The PDK used here is IHP SG13G2 with a modified .lib file: the timing, capacitance and power values were changed, while the .lef, .gds and wire RC files are unchanged. All results below are for the modified .lib, and differ from what the original PDK gives.

<file path="src/rtl/midi_note_decoder_pkg.sv">
// rtl/midi_note_decoder_pkg.sv - shared constants, FSM state and byte-class types for the MIDI note decoder
package synth_midi_pkg;

  localparam logic [3:0] NOTE_OFF = 4'h8;
  localparam logic [3:0] NOTE_ON  = 4'h9;
  localparam logic [3:0] CTRL     = 4'hB;
  localparam logic [3:0] PROG     = 4'hC;
  localparam logic [3:0] CHPRESS  = 4'hD;

  localparam logic [6:0] CC_ALL_NOTES_OFF = 7'd123;

  typedef enum logic [3:0] {
    WAIT_STATUS = 4'b0001,
    DATA1       = 4'b0010,
    DATA2       = 4'b0100,
    SYSEX       = 4'b1000
  } midi_state_e;

  typedef enum logic [1:0] {
    BYTE_DATA,
    BYTE_CHANNEL,
    BYTE_SYSTEM,
    BYTE_REALTIME
  } byte_class_e;

  // Program change and channel pressure carry one data byte; every other channel message carries two.
  function automatic logic [1:0] data_bytes(input logic [3:0] kind);
    return (kind == PROG || kind == CHPRESS) ? 2'd1 : 2'd2;
  endfunction

endpackage

</file>
<file path="src/rtl/midi_note_decoder_if.sv">
// rtl/midi_note_decoder_if.sv - byte stream in, note events out, between UART, decoder and envelope generator
interface midi_note_decoder_if;

  logic [7:0] rx_data;
  logic       rx_valid;
  logic       rx_ready;
  logic       note_on;
  logic       note_off;
  logic [6:0] note;
  logic [6:0] velocity;
  logic       gate;
  logic       err;

  modport master (
    output rx_data, rx_valid,
    input  rx_ready, note_on, note_off, note, velocity, gate, err
  );

  modport slave (
    input  rx_data, rx_valid,
    output rx_ready, note_on, note_off, note, velocity, gate, err
  );

endinterface

</file>
<file path="src/rtl/midi_note_decoder_status_decode.sv">
// rtl/midi_note_decoder_status_decode.sv - combinational classifier for one incoming MIDI byte
module midi_status_decode
  import synth_midi_pkg::*;
#(
  parameter int unsigned CHANNEL = 0,
  parameter bit          OMNI    = 1'b0
) (
  input  logic [7:0]  byte_i,
  output byte_class_e byte_class_o,
  output logic        eox_o,
  output logic [1:0]  data_count_o,
  output logic        ch_match_o
);

  localparam logic [3:0] CH = 4'(CHANNEL);

  always_comb begin
    byte_class_o = BYTE_DATA;
    if (byte_i[7]) begin
      if (byte_i[7:3] == 5'b11111) begin
        byte_class_o = BYTE_REALTIME;
      end else if (byte_i[7:4] == 4'hF) begin
        byte_class_o = BYTE_SYSTEM;
      end else begin
        byte_class_o = BYTE_CHANNEL;
      end
    end
  end

  // End-of-exclusive closes a sysex dump, so data after it has no running status again.
  assign eox_o        = (byte_i == 8'hF7);
  assign data_count_o = data_bytes(byte_i[7:4]);
  assign ch_match_o   = OMNI || (byte_i[3:0] == CH);

endmodule

</file>
<file path="src/rtl/midi_note_decoder.sv">
// rtl/midi_note_decoder.sv - monophonic MIDI channel-voice parser producing note_on/note_off pulses and gate
module midi_note_decoder
  import synth_midi_pkg::*;
#(
  parameter int unsigned CHANNEL = 0,
  parameter bit          OMNI    = 1'b0
) (
  input  logic               clk,
  input  logic               rst_b,
  midi_note_decoder_if.slave midi_if
);

  byte_class_e byte_class;
  logic        byte_eox;
  logic [1:0]  byte_data_count;
  logic        byte_ch_match;

  midi_status_decode #(
    .CHANNEL(CHANNEL),
    .OMNI   (OMNI)
  ) u_status_decode (
    .byte_i      (midi_if.rx_data),
    .byte_class_o(byte_class),
    .eox_o       (byte_eox),
    .data_count_o(byte_data_count),
    .ch_match_o  (byte_ch_match)
  );

  midi_state_e state_q;
  logic [3:0]  rs_kind_q;
  logic        rs_skip_q;
  logic        rs_two_q;
  logic [6:0]  d1_q;
  logic        rx_ready_q;
  logic        note_on_q;
  logic        note_off_q;
  logic [6:0]  note_q;
  logic [6:0]  velocity_q;
  logic        gate_q;
  logic        err_q;

  logic       accept;
  logic       data_byte;
  logic       msg_done;
  logic [6:0] msg_d1;
  logic [6:0] msg_d2;
  logic       act_on;
  logic       act_off;
  logic       act_all_off;

  // A message completes on its last data byte; the running status lives only in DATA1/DATA2.
  always_comb begin
    accept    = midi_if.rx_valid && rx_ready_q;
    data_byte = (byte_class == BYTE_DATA);
    msg_done  = accept && data_byte &&
                ((state_q == DATA1 && !rs_two_q) || (state_q == DATA2));
    msg_d1    = (state_q == DATA2) ? d1_q : midi_if.rx_data[6:0];
    msg_d2    = (state_q == DATA2) ? midi_if.rx_data[6:0] : 7'd0;

    act_on      = msg_done && !rs_skip_q && rs_kind_q == NOTE_ON && msg_d2 != 7'd0;
    act_off     = msg_done && !rs_skip_q && gate_q && msg_d1 == note_q &&
                  (rs_kind_q == NOTE_OFF || (rs_kind_q == NOTE_ON && msg_d2 == 7'd0));
    act_all_off = msg_done && !rs_skip_q && gate_q &&
                  rs_kind_q == CTRL && msg_d1 == CC_ALL_NOTES_OFF;
  end

  always_ff @(posedge clk or negedge rst_b) begin
    if (!rst_b) begin
      state_q    <= WAIT_STATUS;
      rs_kind_q  <= 4'h0;
      rs_skip_q  <= 1'b0;
      rs_two_q   <= 1'b0;
      d1_q       <= 7'd0;
      rx_ready_q <= 1'b0;
      note_on_q  <= 1'b0;
      note_off_q <= 1'b0;
      note_q     <= 7'd0;
      velocity_q <= 7'd0;
      gate_q     <= 1'b0;
      err_q      <= 1'b0;
    end else begin
      rx_ready_q <= 1'b1;
      note_on_q  <= act_on;
      note_off_q <= act_off || act_all_off;
      err_q      <= accept && data_byte && state_q == WAIT_STATUS;

      if (act_on) begin
        note_q     <= msg_d1;
        velocity_q <= msg_d2;
        gate_q     <= 1'b1;
      end else if (act_off || act_all_off) begin
        gate_q <= 1'b0;
      end

      if (accept) begin
        case (byte_class)
          BYTE_CHANNEL: begin
            rs_kind_q <= midi_if.rx_data[7:4];
            rs_skip_q <= !byte_ch_match;
            rs_two_q  <= (byte_data_count == 2'd2);
            state_q   <= DATA1;
          end
          BYTE_SYSTEM: begin
            rs_skip_q <= 1'b0;
            state_q   <= byte_eox ? WAIT_STATUS : SYSEX;
          end
          BYTE_DATA: begin
            case (state_q)
              DATA1: begin
                d1_q    <= midi_if.rx_data[6:0];
                state_q <= rs_two_q ? DATA2 : DATA1;
              end
              DATA2:   state_q <= DATA1;
              default: state_q <= state_q;
            endcase
          end
          default: state_q <= state_q;
        endcase
      end
    end
  end

  assign midi_if.rx_ready = rx_ready_q;
  assign midi_if.note_on  = note_on_q;
  assign midi_if.note_off = note_off_q;
  assign midi_if.note     = note_q;
  assign midi_if.velocity = velocity_q;
  assign midi_if.gate     = gate_q;
  assign midi_if.err      = err_q;

endmodule

</file>
<file path="src/flat_wrapper.sv">
// flat-port wrapper written by rule: the top's interface ports become plain ports
module midi_note_decoder_flat import synth_midi_pkg::*;
#(
  parameter int unsigned CHANNEL = 0,
  parameter bit          OMNI    = 1'b0
)
  (clk, rst_b, midi_if_rx_data, midi_if_rx_valid, midi_if_rx_ready, midi_if_note_on, midi_if_note_off, midi_if_note, midi_if_velocity, midi_if_gate, midi_if_err);
  midi_note_decoder_if midi_if_i ();
  input  logic clk;
  input  logic rst_b;
  input wire logic [$bits(midi_if_i.rx_data)-1:0] midi_if_rx_data;
  input wire logic [$bits(midi_if_i.rx_valid)-1:0] midi_if_rx_valid;
  output wire logic [$bits(midi_if_i.rx_ready)-1:0] midi_if_rx_ready;
  output wire logic [$bits(midi_if_i.note_on)-1:0] midi_if_note_on;
  output wire logic [$bits(midi_if_i.note_off)-1:0] midi_if_note_off;
  output wire logic [$bits(midi_if_i.note)-1:0] midi_if_note;
  output wire logic [$bits(midi_if_i.velocity)-1:0] midi_if_velocity;
  output wire logic [$bits(midi_if_i.gate)-1:0] midi_if_gate;
  output wire logic [$bits(midi_if_i.err)-1:0] midi_if_err;
  assign midi_if_i.rx_data = midi_if_rx_data;
  assign midi_if_i.rx_valid = midi_if_rx_valid;
  assign midi_if_rx_ready = midi_if_i.rx_ready;
  assign midi_if_note_on = midi_if_i.note_on;
  assign midi_if_note_off = midi_if_i.note_off;
  assign midi_if_note = midi_if_i.note;
  assign midi_if_velocity = midi_if_i.velocity;
  assign midi_if_gate = midi_if_i.gate;
  assign midi_if_err = midi_if_i.err;
  midi_note_decoder #(.CHANNEL(CHANNEL), .OMNI(OMNI)) u_core (.clk(clk), .rst_b(rst_b), .midi_if(midi_if_i));
endmodule
</file>
<file path="config.mk">
export PLATFORM = ihp-sg13g2
export DESIGN_NAME = midi_note_decoder_flat
export DESIGN_NICKNAME = d
export VERILOG_FILES = /design/src/rtl/midi_note_decoder_pkg.sv /design/src/rtl/midi_note_decoder_if.sv /design/src/rtl/midi_note_decoder_status_decode.sv /design/src/rtl/midi_note_decoder.sv /design/src/flat_wrapper.sv
export SDC_FILE = /design/constraint.sdc
export NUM_CORES = 1
export LEC_CHECK = 0
export BUFFER_PORTS_ARGS = -buffer_cell sg13g2_buf_4
export CAP_MARGIN = 20
export CORE_UTILIZATION = 53
export CTS_BUF_LIST = sg13g2_buf_4 sg13g2_buf_8
export DETAILED_ROUTE_END_ITERATION = 6
export HOLD_SLACK_MARGIN = 0.03
export LIB_FILES = /design/modified/sg13g2_stdcell_typ_1p20V_25C.lib
export PLACE_DENSITY = 0.8
export SLEW_MARGIN = 20
export SYNTH_ARGS = -nofsm -noshare
export SYNTH_HDL_FRONTEND = slang
export SYNTH_SLANG_ARGS = --single-unit
</file>
<file path="constraint.sdc">
create_clock -name clk -period 1 [get_ports clk]
set_clock_uncertainty 0.1 [all_clocks]
set_input_delay 0.15 -clock clk [delete_from_list [all_inputs] [get_ports clk]]
set_output_delay 0.15 -clock clk [all_outputs]
set_load 0.05 [all_outputs]
</file>
<file path="ihp-sg13g2_excerpts/config.mk">
# Excerpt of ihp-sg13g2/config.mk
# A value set with ?= is a default, which the design's own settings replace.
export DONT_USE_CELLS += \
sg13g2_lgcp_1 \
sg13g2_sighold \
sg13g2_slgcp_1 \
sg13g2_dfrbp_2
export MIN_ROUTING_LAYER    ?= Metal2
export MAX_ROUTING_LAYER    ?= Metal5
</file>
<file path="ihp-sg13g2_excerpts/tech.lef">
# Excerpt of ihp-sg13g2/lef/sg13g2_tech.lef
LAYER Metal2
  TYPE ROUTING ;
  DIRECTION VERTICAL ;
  PITCH 0.48 ;
  WIDTH 0.20 ;
END Metal2
LAYER Metal3
  TYPE ROUTING ;
  DIRECTION HORIZONTAL ;
  PITCH 0.42 ;
  WIDTH 0.20 ;
END Metal3
LAYER Metal4
  TYPE ROUTING ;
  DIRECTION VERTICAL ;
  PITCH 0.48 ;
  WIDTH 0.20 ;
END Metal4
LAYER Metal5
  TYPE ROUTING ;
  DIRECTION HORIZONTAL ;
  PITCH 0.42 ;
  WIDTH 0.20 ;
END Metal5
# Excerpt of ihp-sg13g2/lef/sg13g2_stdcell.lef
SITE CoreSite
  CLASS CORE ;
  SIZE 0.48 BY 3.78 ;
END CoreSite
</file>
<file path="ihp-sg13g2_excerpts/setRC.tcl">
# Excerpt of ihp-sg13g2/setRC.tcl
# Resistance in kohm and capacitance in pF, per um of wire. Final timing uses extracted values instead.
set_layer_rc -layer Metal2 -resistance 2.53519E-03 -capacitance 1.69121E-04
set_layer_rc -layer Metal3 -resistance 1.54329E-03 -capacitance 1.82832E-04
set_layer_rc -layer Metal4 -resistance 6.31424E-04 -capacitance 1.66454E-04
set_layer_rc -layer Metal5 -resistance 6.84051E-04 -capacitance 8.57431E-05
set_wire_rc -signal -resistance 2.07259E-03 -capacitance 1.73072E-04
set_wire_rc -clock -resistance 2.48603E-03 -capacitance 1.44812E-04
</file>
<file path="ihp-sg13g2_excerpts/modified/cells.lib">
/* modified .lib (not the original values) */
/* Excerpt of the modified library that the flow read. It holds, for a selection of cell families,
   the type with the most total area after synthesis of run 1. It also covers part of the worst
   setup path after synthesis of run 1. Some of that path's arcs have their delay table, with only
   the index points near the path's slews and loads. Where several tables fit an arc's edges, the
   slowest sets its delay; tables that set no delay on this path are left out. The other tables are
   samples, cut to their first index points. Other cells, attributes and tables are omitted. */
/* /design/modified/sg13g2_stdcell_typ_1p20V_25C.lib (modified) */
library (sg13g2_stdcell_typ_1p20V_25C) {
  delay_model : table_lookup;
  capacitive_load_unit (1,pf);
  leakage_power_unit : "1pW";
  time_unit : "1ns";
  voltage_unit : "1V";
  nom_voltage : 1.2;
  power_lut_template (POWER_7x7ds1) {
    variable_1 : input_transition_time;
    variable_2 : total_output_net_capacitance;
  }
  lu_table_template (TIMING_DELAY_7x7ds1) {
    variable_1 : input_net_transition;
    variable_2 : total_output_net_capacitance;
  }
  power_lut_template (passive_POWER_7x1ds1) {
    variable_1 : input_transition_time;
  }
  cell (sg13g2_a21oi_1) {
    area : 9.072;
    cell_leakage_power : 144.241;
    pin (Y) {
      direction : "output";
      function : "!((A1*A2)+B1)";
      timing () {
        related_pin : "A1";
        timing_sense : negative_unate;
        timing_type : combinational;
        cell_rise (TIMING_DELAY_7x7ds1) {
          index_1 ("0.0186, 0.0966");
          index_2 ("0.001, 0.0234");
          values ( \
            "0.0281461, 0.107222", \
            "0.0435887, 0.126697" \
          );
        }
      }
    }
    pin (A1) {
      direction : "input";
      capacitance : 0.00217002;
      rise_capacitance : 0.00214986;
      fall_capacitance : 0.00219018;
    }
    pin (A2) {
      direction : "input";
      capacitance : 0.00219563;
      rise_capacitance : 0.00222899;
      fall_capacitance : 0.00216228;
    }
    pin (B1) {
      direction : "input";
      capacitance : 0.00207237;
      rise_capacitance : 0.00212314;
      fall_capacitance : 0.00202161;
    }
  }
  cell (sg13g2_and2_1) {
    area : 9.072;
    cell_leakage_power : 283.477;
    pin (X) {
      direction : "output";
      function : "(A*B)";
      timing () {
        related_pin : "A";
        timing_sense : positive_unate;
        timing_type : combinational;
        cell_rise (TIMING_DELAY_7x7ds1) {
          index_1 ("0.0186, 0.0966");
          index_2 ("0.001, 0.0234, 0.039");
          values ( \
            "0.0490601, 0.0999607, 0.132301", \
            "0.0728805, 0.124501, 0.156785" \
          );
        }
      }
    }
    pin (A) {
      direction : "input";
      capacitance : 0.00213575;
      rise_capacitance : 0.00213727;
      fall_capacitance : 0.00213422;
    }
    pin (B) {
      direction : "input";
      capacitance : 0.00213034;
      rise_capacitance : 0.00217518;
      fall_capacitance : 0.0020855;
    }
  }
  cell (sg13g2_buf_4) {
    area : 14.5152;
    cell_leakage_power : 533.019;
    pin (X) {
      direction : "output";
      function : "A";
      timing () {
        related_pin : "A";
        timing_sense : positive_unate;
        timing_type : combinational;
        cell_fall (TIMING_DELAY_7x7ds1) {
          index_1 ("0.0186, 0.0966");
          index_2 ("0.001, 0.0936, 0.156");
          values ( \
            "0.0580735, 0.117781, 0.150715", \
            "0.0928559, 0.153501, 0.186581" \
          );
        }
      }
    }
    pin (A) {
      direction : "input";
      capacitance : 0.00385024;
      rise_capacitance : 0.00401357;
      fall_capacitance : 0.00368691;
    }
  }
  cell (sg13g2_dfrbpq_1) {
    area : 48.9888;
    cell_leakage_power : 684.091;
    pin (Q) {
      direction : "output";
      function : "IQ";
      timing () {
        related_pin : "CLK";
        timing_sense : non_unate;
        timing_type : rising_edge;
        cell_rise (TIMING_DELAY_7x7ds1) {
          index_1 ("0.0186, 0.0966, 0.174");
          index_2 ("0.0234, 0.039, 0.0648");
          values ( \
            "0.15952, 0.190708, 0.242454", \
            "0.186985, 0.218256, 0.269745", \
            "0.20538, 0.236643, 0.288124" \
          );
        }
      }
    }
    pin (CLK) {
      direction : "input";
      capacitance : 0.00202187;
      rise_capacitance : 0.00216763;
      fall_capacitance : 0.00185181;
      internal_power () {
        rise_power (passive_POWER_7x1ds1) {
          index_1 ("0.0186, 0.0966");
          values ( \
            "0.0106049, 0.0102341" \
          );
        }
      }
    }
    pin (D) {
      direction : "input";
      capacitance : 0.00103632;
      rise_capacitance : 0.00102896;
      fall_capacitance : 0.0010437;
    }
    pin (RESET_B) {
      direction : "input";
      capacitance : 0.00371326;
      rise_capacitance : 0.00372051;
      fall_capacitance : 0.00370722;
    }
    ff (IQ,IQN) {
      clear : "RESET_B'";
      clocked_on : "CLK";
      next_state : "D";
    }
  }
  cell (sg13g2_inv_1) {
    area : 5.4432;
    cell_leakage_power : 91.9847;
    pin (Y) {
      direction : "output";
      function : "!(A)";
    }
    pin (A) {
      direction : "input";
      capacitance : 0.00272408;
      rise_capacitance : 0.00277324;
      fall_capacitance : 0.00267492;
    }
  }
  cell (sg13g2_inv_8) {
    area : 18.144;
    pin (Y) {
      direction : "output";
      function : "!(A)";
      timing () {
        related_pin : "A";
        timing_sense : negative_unate;
        timing_type : combinational;
        cell_rise (TIMING_DELAY_7x7ds1) {
          index_1 ("0.0186, 0.0966");
          index_2 ("0.001, 0.1872, 0.312");
          values ( \
            "0.0109422, 0.0567007, 0.0858136", \
            "0.0201332, 0.0851, 0.115391" \
          );
        }
      }
    }
    pin (A) {
      direction : "input";
      capacitance : 0.0213282;
      rise_capacitance : 0.0217095;
      fall_capacitance : 0.0209468;
    }
  }
  cell (sg13g2_mux2_1) {
    area : 18.144;
    cell_leakage_power : 507.458;
    pin (X) {
      direction : "output";
      function : "(!S*A0)+(S*A1)";
      timing () {
        related_pin : "A0";
        timing_sense : positive_unate;
        timing_type : combinational;
        cell_rise (TIMING_DELAY_7x7ds1) {
          index_1 ("0.0186, 0.0966");
          index_2 ("0.001, 0.0234, 0.039");
          values ( \
            "0.06221, 0.117818, 0.152772", \
            "0.0901744, 0.146045, 0.181074" \
          );
        }
      }
      internal_power () {
        related_pin : "S";
        rise_power (POWER_7x7ds1) {
          index_1 ("0.0186, 0.0966");
          index_2 ("0.001, 0.0234, 0.039");
          values ( \
            "0.00816909, 0.00851163, 0.00853638", \
            "0.00808689, 0.00841206, 0.00846462" \
          );
        }
      }
    }
    pin (A0) {
      direction : "input";
      capacitance : 0.00219663;
      rise_capacitance : 0.00223018;
      fall_capacitance : 0.00216308;
    }
    pin (A1) {
      direction : "input";
      capacitance : 0.00227884;
      rise_capacitance : 0.00231225;
      fall_capacitance : 0.00224543;
    }
    pin (S) {
      direction : "input";
      capacitance : 0.00398974;
      rise_capacitance : 0.00402631;
      fall_capacitance : 0.00395318;
    }
  }
  cell (sg13g2_nand2_1) {
    area : 7.2576;
    cell_leakage_power : 187.677;
    pin (Y) {
      direction : "output";
      function : "!(A*B)";
    }
    pin (A) {
      direction : "input";
      capacitance : 0.00196243;
      rise_capacitance : 0.0019908;
      fall_capacitance : 0.00193407;
    }
    pin (B) {
      direction : "input";
      capacitance : 0.00202512;
      rise_capacitance : 0.0021053;
      fall_capacitance : 0.00194494;
    }
  }
  cell (sg13g2_nand4_1) {
    area : 10.8864;
    pin (Y) {
      direction : "output";
      function : "!(A*B*C*D)";
      timing () {
        related_pin : "A";
        timing_sense : negative_unate;
        timing_type : combinational;
        cell_fall (TIMING_DELAY_7x7ds1) {
          index_1 ("0.0186, 0.0966");
          index_2 ("0.001, 0.0234, 0.039");
          values ( \
            "0.0588565, 0.243296, 0.369476", \
            "0.0857823, 0.277586, 0.404239" \
          );
        }
      }
    }
    pin (A) {
      direction : "input";
      capacitance : 0.0019523;
      rise_capacitance : 0.00197368;
      fall_capacitance : 0.00193091;
    }
    pin (B) {
      direction : "input";
      capacitance : 0.00204703;
      rise_capacitance : 0.00211275;
      fall_capacitance : 0.00198131;
    }
    pin (C) {
      direction : "input";
      capacitance : 0.00205977;
      rise_capacitance : 0.00213413;
      fall_capacitance : 0.00198541;
    }
    pin (D) {
      direction : "input";
      capacitance : 0.00203955;
      rise_capacitance : 0.00212246;
      fall_capacitance : 0.00195665;
    }
  }
  cell (sg13g2_nor3_1) {
    area : 9.072;
    cell_leakage_power : 246.268;
    pin (Y) {
      direction : "output";
      function : "!(A+B+C)";
      timing () {
        related_pin : "C";
        timing_sense : negative_unate;
        timing_type : combinational;
        cell_rise (TIMING_DELAY_7x7ds1) {
          index_1 ("0.0966, 0.174, 0.3294");
          index_2 ("0.001, 0.0234");
          values ( \
            "0.0679388, 0.242522", \
            "0.081938, 0.2683", \
            "0.101515, 0.319142" \
          );
        }
      }
    }
    pin (A) {
      direction : "input";
      capacitance : 0.00264966;
      rise_capacitance : 0.00261371;
      fall_capacitance : 0.0026856;
    }
    pin (B) {
      direction : "input";
      capacitance : 0.00265959;
      rise_capacitance : 0.00265113;
      fall_capacitance : 0.00266805;
    }
    pin (C) {
      direction : "input";
      capacitance : 0.00255091;
      rise_capacitance : 0.00261904;
      fall_capacitance : 0.00248278;
    }
  }
  cell (sg13g2_o21ai_1) {
    area : 9.072;
    cell_leakage_power : 154.501;
    pin (Y) {
      direction : "output";
      function : "!((A1+A2)*B1)";
      timing () {
        related_pin : "B1";
        timing_sense : negative_unate;
        timing_type : combinational;
        when : "(!A1 * A2)";
        cell_rise (TIMING_DELAY_7x7ds1) {
          index_1 ("0.0186, 0.0966, 0.174");
          index_2 ("0.001, 0.0234");
          values ( \
            "0.0159889, 0.0633564", \
            "0.0304951, 0.0898262", \
            "0.0381325, 0.111905" \
          );
        }
      }
      internal_power () {
        related_pin : "B1";
        rise_power (POWER_7x7ds1) {
          index_1 ("0.0186, 0.0966, 0.174");
          index_2 ("0.001, 0.0234, 0.039");
          values ( \
            "0.00205411, 0.00267701, 0.00266777", \
            "0.00186809, 0.00239073, 0.002438", \
            "0.00204793, 0.00221528, 0.00238067" \
          );
        }
      }
    }
    pin (A1) {
      direction : "input";
      capacitance : 0.00306811;
      rise_capacitance : 0.0031524;
      fall_capacitance : 0.00298382;
    }
    pin (A2) {
      direction : "input";
      capacitance : 0.00303995;
      rise_capacitance : 0.00321006;
      fall_capacitance : 0.00286983;
    }
    pin (B1) {
      direction : "input";
      capacitance : 0.00292076;
      rise_capacitance : 0.00300265;
      fall_capacitance : 0.00283887;
    }
  }
  cell (sg13g2_or4_1) {
    area : 14.5152;
    cell_leakage_power : 263.111;
    pin (X) {
      direction : "output";
      function : "(A+B+C+D)";
      timing () {
        related_pin : "A";
        timing_sense : positive_unate;
        timing_type : combinational;
        cell_rise (TIMING_DELAY_7x7ds1) {
          index_1 ("0.0186, 0.0966, 0.174");
          index_2 ("0.001, 0.0234, 0.039");
          values ( \
            "0.0587685, 0.119356, 0.157797", \
            "0.0962481, 0.156703, 0.195157", \
            "0.122147, 0.183676, 0.22199" \
          );
        }
      }
    }
    pin (A) {
      direction : "input";
      capacitance : 0.00219967;
      rise_capacitance : 0.00221087;
      fall_capacitance : 0.00218848;
    }
    pin (B) {
      direction : "input";
      capacitance : 0.00212258;
      rise_capacitance : 0.00215241;
      fall_capacitance : 0.00209275;
    }
    pin (C) {
      direction : "input";
      capacitance : 0.00209473;
      rise_capacitance : 0.00213806;
      fall_capacitance : 0.00205141;
    }
    pin (D) {
      direction : "input";
      capacitance : 0.00202495;
      rise_capacitance : 0.00211358;
      fall_capacitance : 0.00193631;
    }
  }
  cell (sg13g2_tiehi) {
    area : 7.2576;
    cell_leakage_power : 113.81;
    pin (L_HI) {
      direction : "output";
      function : "1";
    }
  }
  cell (sg13g2_xor2_1) {
    area : 14.5152;
    cell_leakage_power : 232.869;
    pin (X) {
      direction : "output";
      function : "(A^B)";
      timing () {
        related_pin : "A";
        timing_sense : non_unate;
        timing_type : combinational;
        cell_rise (TIMING_DELAY_7x7ds1) {
          index_1 ("0.0186, 0.0966");
          index_2 ("0.001, 0.0234, 0.039");
          values ( \
            "0.0510918, 0.16588, 0.244499", \
            "0.0759855, 0.194677, 0.273551" \
          );
        }
      }
    }
    pin (A) {
      direction : "input";
      capacitance : 0.00384933;
      rise_capacitance : 0.00389515;
      fall_capacitance : 0.00380351;
    }
    pin (B) {
      direction : "input";
      capacitance : 0.00344086;
      rise_capacitance : 0.00349524;
      fall_capacitance : 0.00338648;
    }
  }
}
</file>
Results with the modified .lib:
# [Use of the excerpt's cells after synthesis of run 1]
[synth_cells_by_type] cell="dfrbpq_1" n=36 area_um2=1763.6
[synth_cells_by_type] cell="o21ai_1" n=26 area_um2=235.9
[synth_cells_by_type] cell="mux2_1" n=11 area_um2=199.6
[synth_cells_by_type] cell="nand2_1" n=17 area_um2=123.4
[synth_cells_by_type] cell="inv_1" n=21 area_um2=114.3
[synth_cells_by_type] cell="a21oi_1" n=10 area_um2=90.7
[synth_cells_by_type] cell="nor3_1" n=9 area_um2=81.6
[synth_cells_by_type] cell="xor2_1" n=5 area_um2=72.6
[synth_cells_by_type] cell="buf_4" n=4 area_um2=58.1
[synth_cells_by_type] cell="and2_1" n=6 area_um2=54.4
[synth_cells_by_type] cell="nand4_1" n=5 area_um2=54.4
[synth_cells_by_type] cell="or4_1" n=2 area_um2=29.0
[synth_cells_by_type] cell="inv_8" n=1 area_um2=18.1
[synth_cells_by_type] cell="tiehi" n=1 area_um2=7.3
[synth_cells_by_type] cell="types not in the excerpt (17)" n=52 area_um2=564.1
[synth_cells_by_type] cell="total" n=206 area_um2=3467.2

# [Cell delays on the worst setup path before layout of run 1]
# No wires, ideal clock.
[synth_path_start] path_kind="flip-flop to flip-flop" launch_clock_arrival_ns=0.0000
[synth_arcs] cell="dfrbpq_1" arc="CLK -> Q" edges="rise -> rise" in_slew_ns=0.0000 fanout=2 load_cap_pF=0.0521 cell_delay_ns=0.2104 out_arrival_ns=0.2104
[synth_arcs] cell="nand2_1" arc="B -> Y" edges="rise -> fall" in_slew_ns=0.1571 fanout=4 load_cap_pF=0.0125 cell_delay_ns=0.1359 out_arrival_ns=0.3464
[synth_arcs] cell="nor3_1" arc="C -> Y" edges="fall -> rise" in_slew_ns=0.0987 fanout=2 load_cap_pF=0.0041 cell_delay_ns=0.0924 out_arrival_ns=0.4387
[synth_arcs] cell="nand4_1" arc="A -> Y" edges="rise -> fall" in_slew_ns=0.0865 fanout=1 load_cap_pF=0.0037 cell_delay_ns=0.1052 out_arrival_ns=0.5439
[synth_arcs] cell="buf_4" arc="A -> X" edges="fall -> fall" in_slew_ns=0.0906 fanout=6 load_cap_pF=0.0324 cell_delay_ns=0.1107 out_arrival_ns=0.6546
[synth_arcs] cell="inv_8" arc="A -> Y" edges="fall -> rise" in_slew_ns=0.0383 fanout=7 load_cap_pF=0.0307 cell_delay_ns=0.0213 out_arrival_ns=0.6760
[synth_arcs] cell="buf_16" arc="A -> X" edges="rise -> rise" in_slew_ns=0.0178 fanout=10 load_cap_pF=0.0276 cell_delay_ns=0.0566 out_arrival_ns=0.7326
[synth_arcs] cell="nand3_1" arc="C -> Y" edges="rise -> fall" in_slew_ns=0.0194 fanout=1 load_cap_pF=0.0028 cell_delay_ns=0.0706 out_arrival_ns=0.8032
[synth_arcs] cell="o21ai_1" arc="B1 -> Y" edges="fall -> rise" in_slew_ns=0.0581 fanout=1 load_cap_pF=0.0010 cell_delay_ns=0.0234 out_arrival_ns=0.8266
[synth_path_end] arrival_time_ns=0.8266 t_required_ns=0.8145 slack_ns=-0.0121

Results with the modified .lib:
==> results of run 1 <==
==> tightest hold or removal path: cells and delay by family <==
family        cells  cell delay [ns]
buf+inv           2             0.13
simple gates      2             0.07
==> logic make-up (layout without fill, tap and decap cells) <==
group / after synthesis / in the layout
xor gates and xnor gates: 5 / 5
DFF: 36 / 36
AOI/OAI and AO/OA: 45 / 45
and+or+nand+nor: 77 / 77
muxes: 11 / 11
buffers and inverters: 31 / 122
other: 1 / 1
==> where the power goes <==
group / switching [mW] / internal, mW / total [mW]
combinational: 0.399 / 0.430 / 0.829
clock: 0.290 / 0.426 / 0.716
sequential: 0.121 / 2.13 / 2.25
total: 0.810 / 2.99 / 3.80
==> per-layer routing <==
layer	GRT usage, %	vias to the layer above	wire length (um)
Metal5	0	-	14
Metal2	20.65	854	3902
Metal1	-	917	-
Metal4	0.2810	2	417
Metal3	11.31	72	2911
==> state kept, by name, indices dropped and copies added (netlist names) <==
signal                   cells
u_core.rs_two_q              1
u_core.rs_skip_q             1
u_core.d1_q                  7
u_core.midi_if.err           1
u_core.midi_if.note          7
u_core.midi_if.velocity      7
u_core.state_q               4
u_core.midi_if.gate          1
u_core.midi_if.rx_ready      1
u_core.midi_if.note_off      1
u_core.midi_if.note_on       1
u_core.rs_kind_q             4
==> worst max-delay path by stage <==
stage | start | to | slack [ns]
after floorplan | u_core.midi_if.rx_ready | u_core.midi_if.velocity[5] | 0.03
after global placement | midi_if_rx_data[2] | u_core.midi_if.gate | -0.08
after detailed placement | midi_if_rx_data[1] | u_core.midi_if.velocity[1] | -0.09
after CTS | u_core.state_q[0] | u_core.midi_if.gate | 0.00005
after global routing | u_core.rs_kind_q[3] | u_core.midi_if.velocity[0] | -0.07
final | u_core.state_q[0] | u_core.midi_if.gate | 0.004
==> metrics by stage <==
step	setup TNS, ns	setup WS (ns)	instances	utilization [%]	hold WS [ns]
floorplan	0	0.02632	206	-	0.08750
global placement	-0.4073	-0.08303	272	65.93	0.08033
detailed placement	-0.6137	-0.09435	272	65.93	0.08261
CTS	0	0.00004619	294	70.23	0.06431
global route	-0.8245	-0.07499	297	71.97	0.06313
finish	0	0.003709	297	71.97	0.07371
==> cell type report <==
| class | count | area share, % |
|---|---|---|
| Clock inverter | 4 | 0.4754 |
| Tie cell | 1 | 0.1585 |
| Sequential cell | 36 | 38.59 |
| Clock buffer | 9 | 2.853 |
| Inverter | 22 | 2.892 |
| Timing Repair Buffer | 87 | 22.90 |
| Multi-Input combinational cell | 138 | 32.13 |
==> placed cells by master, fill, tap and decap left out, types with 3 or more instances in the layout <==
master	Yosys	layout
nor2b_2	0	4
nand2_1	17	12
buf_1	2	39
o21ai_1	26	26
nand2b_1	5	5
a221oi_1	3	3
nand4_1	5	5
nor2b_1	7	3
mux2_1	11	11
nand3_1	13	13
nor3_1	9	9
and2_1	6	6
xor2_1	5	5
a22oi_1	4	4
buf_8	0	8
dfrbpq_1	36	34
buf_4	4	39
buf_2	2	7
inv_1	21	25
a21oi_1	10	10
nor2_1	3	3
nand2_2	0	5
==> what timing repair did <==
item / in CTS / in global routing
gates cloned: 0 / 0
pin swaps: 3 / 4
hold buffers: 2 / 0
setup buffers: 7 / 4
gates resized for setup: 6 / 13
setup endpoints to repair: 7 / 22
endpoints found under the hold margin: 3 / 0
==> impl_metrics.ini, run 1 <==
[drt]
post_drt_wl_per_cell_um = 24.39
drt-initial-drc-count = 158
postRouteAntennaNets = 0
vias = 1845
drc_errors = 0
wl_um = 7245
vias_per_cell = 6.212
drt_first_pass_iters = 4

[synth]
synth_xor_xnor_area_share_pct = 2.093
synth_cells = 206
netlist_top_cells_area = dfrbpq_1 (51%), o21ai_1 (6.8%), mux2_1 (5.8%)
yosysTopAreaCell = dfrbpq_1
synth-main-ff-cell = dfrbpq_1
synth_sequential_area_ratio_pct = 50.87
synth.mux.area_fraction_pct = 5.756
synth_fp_nets = 217
ys_ff_latch = 36
synth_common_cells = dfrbpq_1 (36), o21ai_1 (26), inv_1 (21), nand2_1 (17), nand3_1 (13)
yosysMostFrequentCell = dfrbpq_1
ys_warn_count = 1
synth_compound_area_share_pct = 12.66
post_synth.cell_area_avg_um2 = 16.83
synth_top_area_share_pct = 50.87
synth-simple-area-share_pct = 20.67
synth_comb_area_leader = simple AND/OR/NAND/NOR gates
ys_types = 31
syn-cell-area_um2 = 3467

[timing]
fmax_ghz = 1.004
relSlewSlack_pct = 93.13
grt_setup_unrepaired = yes
post-route-min-period_ns = 0.9963
final-hold-violation-count = 0
finalSetupViolCount = 0
fanout_violations = 0
maxSlewViolCount = 0
finalCritPeriodShare_pct = 99.63
tightestPinTransition_ns = 0.1724

[critical_path]
slowest_stage = or4_1
arrival_ns = 1.02
rr_worst_depth = 6
crit_chain = nor2b_2 -> nand2_2 -> mux2_1 -> nand4_1 -> or4_1 -> a21o_1
crit_type = flop to flop
crit_family = simple AND/OR/NAND/NOR gates
start_kind = flop
cp_num_cells = 6
r2r-end = u_core.midi_if.gate
rr_startpoint = u_core.state_q[0]
critPathBufInv = 0
cp_slowest_stage_delay_ns = 0.16
crit_fanout = 5
critPathRequiredTime_ns = 1.02
cp-end-kind = flop
r2r_setup_slack_ns = 0.004

[placement]
place_congestion = 0.4646
io_buffers = 29
dpl_cell_area_um2 = 4195
dp_hpwl_um = 5358

[clock_network]
numClockSinks = 36
clock_latency_ns = 0.20
clkTransAtPathRegs_ns = 0.04
cts_root_buf = buf_4
clockBufferDepth = 2
cts_tree = built
htree_levels = 3
cts_buffers = 9

[finish]
syn_to_final_growth_pct = 32.08
fin_area_um2 = 4580
insertedDiodeCount = 0
multi_input_area_um2 = 1471
drive_above_1_share_pct = 23.57
final_nets = 306
seqCellArea_um2 = 1767
fillers = 279

[floorplan]
dieWidth_um = 115.9
initial_core_util_pct = 54.49
io_pins = 30
num_tap_cells = 0
dieHeight_um = 115.9
die-area_um2 = 13430
rows = 21
core_um2 = 6363

[min_path]
min_path_type = input port to flop
min_from = midi_if_rx_valid
whs_path_depth = 4
hold_end = u_core.midi_if.err

[global_routing]
grt_overflow = 0
grt_pass1_vias = 1829
grt_pass1_wl_um = 11640
grt_antenna_before_repair = 0
grtUsageTotal_pct = 7.739
grt_max_degree = 9

[power_and_ir_drop]
ir_worst_vdd_uv = 9559
power_density_nw_per_um2 = 829.1
finalPower_mw = 3.797
p_leak_nw = 264.0

[job]
maxCapViolCount = 0

[outcome]
status = completed
Power figures use the tool's default switching activity.
==> run 2, diff against run 1 <==
Settings changed: ABC_AREA from default to 1, CORE_UTILIZATION 53 to 52, PLACE_DENSITY 0.8 to 0.79.
Results with the modified .lib:
==> impl_metrics.ini, run 2 <==
[critical_path]
arrival_ns = 1.11
crit_type = flop to flop
slowest_stage = dfrbpq_2
crit_fanout = 8
cp_slowest_stage_delay_ns = 0.15
crit_chain = nor2_2 -> inv_2 -> nor2_2 -> nor2_2 -> inv_1 -> nand3_1 -> inv_1 -> nand2_2 -> buf_8 -> nor3_2 -> a21oi_2 -> inv_1
cp-end-kind = flop
critPathRequiredTime_ns = 1.03
start_kind = flop

[floorplan]
dieWidth_um = 114.7
rows = 20
dieHeight_um = 114.7
core_um2 = 5988
initial_core_util_pct = 55.18
num_tap_cells = 0
io_pins = 30
die-area_um2 = 13160

[timing]
relSlewSlack_pct = 92.96
final-hold-violation-count = 0
tightestPinTransition_ns = 0.1766
finalSetupViolCount = 17
grt_setup_unrepaired = yes
setup_slack_ns = -0.08084
post-route-min-period_ns = 1.081
maxSlewViolCount = 0
setup_tns_ns = -0.9441
fanout_violations = 0
fmax_ghz = 0.9252
finalCritPeriodShare_pct = 108.1

[finish]
fin_area_um2 = 4563
drive_above_1_share_pct = 29.26
syn_to_final_growth_pct = 38.11
utilization_pct = 76.21
final_cell_mix = inv_1 (42), buf_4 (38), nor2_1 (36), dfrbpq_1 (33), a21oi_1 (29)
final_nets = 317
mostFrequentLayoutCell = inv_1
insertedDiodeCount = 0

[clock_network]
cts_buffers = 9
numClockSinks = 36
cts_tree = built
clock_latency_ns = 0.21
cts_root_buf = buf_4
clockBufferDepth = 2
htree_levels = 3
clkTransAtPathRegs_ns = 0.04

[power_and_ir_drop]
ir_worst_vdd_uv = 11890
p_leak_nw = 230.2
power_density_nw_per_um2 = 901.6

[global_routing]
grt_overflow = 0
grt_pass1_wl_um = 10820
grt_util_metal3_pct = 11.60
grt_antenna_before_repair = 0
grt_pass1_vias = 1794
grtUsageTotal_pct = 7.618
grt_max_degree = 9
metal4_usage_pct = 0
grt_use_metal2_pct = 19.85
busiest_layer = Metal2

[synth]
synth_top_area_share_pct = 53.38
synth_sequential_area_ratio_pct = 53.38
syn-cell-area_um2 = 3304
synth_cells = 224
ys_ff_latch = 36
yosysTopAreaCell = dfrbpq_1
ys_types = 25
netlist_top_cells_area = dfrbpq_1 (53%), a21oi_1 (11%), nor2_1 (9.9%)
yosysMostFrequentCell = nor2_1
ys_warn_count = 1
post_synth.cell_area_avg_um2 = 14.75
synth_fp_nets = 235
synth_common_cells = nor2_1 (45), a21oi_1 (39), dfrbpq_1 (36), inv_1 (35), nand2_1 (16)
synth-main-ff-cell = dfrbpq_1

[placement]
dp_hpwl_um = 4634
dpl_cell_area_um2 = 3868
place_congestion = 0.4660
io_buffers = 29
preCtsSetupSlack_ns = -0.06886

[min_path]
min_path_type = input port to flop

[drt]
drc_errors = 0
vias = 1838
drt-initial-drc-count = 122
wl_um = 7076
post_drt_wl_per_cell_um = 22.75
drt_first_pass_iters = 4
postRouteAntennaNets = 0
vias_per_cell = 5.910

[job]
maxCapViolCount = 0

[outcome]
status = finished, violations left
violations = negative setup slack
-- run 2: cell types whose count changed in the layout (fill, tap and decap cells not counted), sizes merged, moves of 4 or more --
cell	change
nor2	+45
inv	+19
dlygate4sd3	+8
buf	-20
nand4	-5
nor2b	-4
a21oi	+32
mux2	-11
nand3	-7
and2	-6
o21ai	-19
-- run 2: final cells by class --
| class | count | area, um^2 |
|---|---|---|
| flip-flops and latches | 36 | 1769 |
| fillers | 249 | 1424 |
| multi-input cells | 145 | 1383 |
| repair buffers | 75 | 1020 |
| inverters | 38 | 215.9 |
| clock buffers | 9 | 130.6 |
| clock inverters | 7 | 38.10 |
| tie cells | 1 | 7.258 |
-- run 2: routing by layer --
metal,part of all wire [%],wire length [um]
Metal5,0,0
Metal4,7.2,513
Metal3,41,2870
Metal2,52,3693
-- run 2: worst paths after layout --
path / from / to / slack, ns / cells past startpoint
min reg2reg: u_core.rs_kind_q[1] / u_core.rs_kind_q[1] / 0.10 / 2
max in group asynchronous: rst_b / u_core.rs_kind_q[0] / 0.23 / 3
min in group asynchronous: rst_b / u_core.d1_q[0] / 0.35 / 2
max: u_core.state_q[3] / u_core.midi_if.velocity[5] / -0.08 / 12
min: midi_if_rx_data[7] / u_core.rs_two_q / 0.05 / 4
max reg2reg: u_core.state_q[3] / u_core.midi_if.velocity[5] / -0.08 / 12
-- run 2: worst max-delay path, delay by kind of cell (launching register included) --
kind,cells,cell delay (ns)
simple gates,6,0.51
buf+inv,5,0.22
flops,1,0.15
compound gates,1,0.02
-- run 2: report_power, final --
| group | switching [mW] | internal (mW) | total (mW) |
|---|---|---|---|
| Clock | 0.308 | 0.435 | 0.743 |
| Sequential | 0.101 | 2.12 | 2.22 |
| Combinational | 0.597 | 0.555 | 1.15 |
| Total | 1.01 | 3.11 | 4.11 |
-- run 2: what timing repair did --
item | 4_1_cts | 5_1_grt
hold buffers | 10 | 0
setup buffers | 11 | 8
endpoints found under the setup margin | 12 | 24
endpoints found under the hold margin | 22 | 0
pin swaps | 6 | 11
gates resized for setup | 17 | 27
-- run 2: kinds of logic after synthesis --
kind of cell | after synthesis | synth area share (%)
other | 1 | 0.2197
DFF | 36 | 53.38
and+or+nand+nor | 89 | 21.80
AOI/OAI and AO/OA | 54 | 15.65
xor gates and xnor gates | 2 | 0.8787
buffers and inverters | 42 | 8.073
-- run 2: per-stage QoR --
step	power, mW	std cells	hold slack (ns)
floorplan	2.729	224	0.07516
global placement	2.997	273	0.08734
finish	4.114	311	0.04608
global route	4.319	311	0.03719
detailed placement	3.026	273	0.08747
CTS	3.867	309	0.03036
==> run 3, diff against run 2 <==
==> constraint.sdc (replaced) <==
create_clock -name clk -period 1 [get_ports clk]
set_clock_uncertainty 0.1 [all_clocks]
set_input_delay 0.1 -clock clk [delete_from_list [all_inputs] [get_ports clk]]
set_output_delay 0.1 -clock clk [all_outputs]
set_load 0.05 [all_outputs]
Results with the modified .lib:
==> impl_metrics.ini, run 3 (synthesis gave the netlist of run 2 again) <==
[power_and_ir_drop]
p_leak_nw = 243.9
p_clk_share_pct = 19.1
switching_share_pct = 23.67
internal_power_mw = 3.005
power_density_nw_per_um2 = 905.6
finalPower_mw = 3.937
power_switching_mw = 0.9317
combPwrFrac_pct = 24.7
ir_worst_vdd_uv = 8690
pwr-share-seq_pct = 56.1

[global_routing]
grt_pass1_vias = 1771
grt_pass1_wl_um = 10710
grtUsageTotal_pct = 7.666
grt_max_degree = 9
grt_antenna_before_repair = 0
grt_overflow = 0

[critical_path]
crit_fanout = 5
slowest_stage = dfrbpq_2
arrival_ns = 1.03
start_kind = flop
crit_type = flop to flop
cp-end-kind = flop
crit_family = simple AND/OR/NAND/NOR gates
rr_worst_depth = 12
r2r_setup_slack_ns = -0.004
cp_slowest_stage_delay_ns = 0.14
crit_chain = nor2_2 -> inv_2 -> nor2_2 -> nor2_1 -> inv_1 -> nand3_1 -> inv_1 -> nand2_2 -> buf_2 -> buf_8 -> nor2_1 -> a21oi_1
rr_startpoint = u_core.state_q[1]
r2r-end = u_core.midi_if.note[5]
critPathRequiredTime_ns = 1.03
critPathBufInv = 5

[drt]
wl_um = 6674
drc_errors = 0
vias_per_cell = 5.721
vias = 1745
post_drt_wl_per_cell_um = 21.88
drt_first_pass_iters = 4
drt-initial-drc-count = 128
postRouteAntennaNets = 0

[clock_network]
clockBufferDepth = 2
clkTransAtPathRegs_ns = 0.03
cts_tree = built
cts_root_buf = buf_4
htree_levels = 3
cts_buffers = 9
numClockSinks = 36
clock_latency_ns = 0.22

[finish]
final_nets = 311
fin_area_um2 = 4347
final_cell_mix = nor2_1 (44), inv_1 (42), a21oi_1 (39), buf_4 (39), dfrbpq_1 (34)
fillers = 271
insertedDiodeCount = 0
mostFrequentLayoutCell = nor2_1
syn_to_final_growth_pct = 31.58
finalNonFillerCells = 305
utilization_pct = 72.61
drive_above_1_share_pct = 22.95

[placement]
io_buffers = 29
dp_hpwl_um = 4777
preCtsSetupSlack_ns = 0.02689
place_congestion = 0.4796
placed_cells_incl_taps = 272
dpl_cell_area_um2 = 3868

[floorplan]
die-area_um2 = 13160
io_pins = 30
rows = 20
core_um2 = 5988
dieHeight_um = 114.7
num_tap_cells = 0
initial_core_util_pct = 55.18
dieWidth_um = 114.7

[timing]
relSlewSlack_pct = 93.54
finalSetupViolCount = 2
finalCritPeriodShare_pct = 100.4
fmax_ghz = 0.9963
final-hold-violation-count = 0
maxSlewViolCount = 0
setup_tns_ns = -0.003986
tightestPinTransition_ns = 0.1620
fanout_violations = 0
holdWs_ns = 0.04977
grt_setup_unrepaired = yes
setup_slack_ns = -0.003734
post-route-min-period_ns = 1.004

[outcome]
status = finished, violations left
violations = negative setup slack

[min_path]
whs_path_depth = 5
min_from = midi_if_rx_data[7]
min_path_type = input port to flop
hold_end = u_core.midi_if.err

[job]
maxCapViolCount = 0
run 3: power groups by stage:
stage                     Sequential (mW)  Combinational [mW]  Clock (mW)
after floorplan                      2.21               0.514           0
after global placement               2.22               0.764           0
after detailed placement             2.22               0.780           0
after CTS                            2.20               0.829       0.768
after global routing                 2.23                1.08       0.829
final                                2.21               0.974       0.753
run 3: worst max-delay path by stage:
stage	cells after the start	start	slack, ns	end
finish	12	u_core.state_q[1]	-0.004	u_core.midi_if.note[5]
global route	12	u_core.state_q[1]	-0.06	u_core.midi_if.velocity[4]
CTS	8	midi_if_rx_data[5]	0.007	u_core.rs_two_q
detailed placement	12	u_core.state_q[2]	0.03	u_core.midi_if.gate
global placement	12	u_core.state_q[2]	0.05	u_core.midi_if.gate
floorplan	11	u_core.midi_if.rx_ready	0.06	u_core.midi_if.velocity[5]
run 3: layout make-up:
cell class	count	area, um^2	area share (%)
Sequential cell	36	1767	40.65
Clock inverter	7	38.10	0.8765
Inverter	38	212.3	4.883
Tie cell	1	7.258	0.1669
Clock buffer	9	130.6	3.005
Multi-Input combinational cell	145	1295	29.80
Timing Repair Buffer	69	896.3	20.62
run 3: tightest hold or removal path, stage by stage:
cell	delay (ns)
buf_4	0.06
nor2_1	0.03
inv_1	0.02
buf_1	0.07
nor4_1	0.05
run 3: timing repair:
item	in CTS	in global routing
hold buffers	13	0
endpoints found under the hold margin	34	0
setup buffers	0	4
endpoints found under the setup margin	0	21
gates resized for setup	0	14
run 3: layer usage:
metal,routed length (um),global-route usage [%]
Metal3,2808,11.66
Metal5,0,0
Metal4,318,0
Metal2,3547,20.00
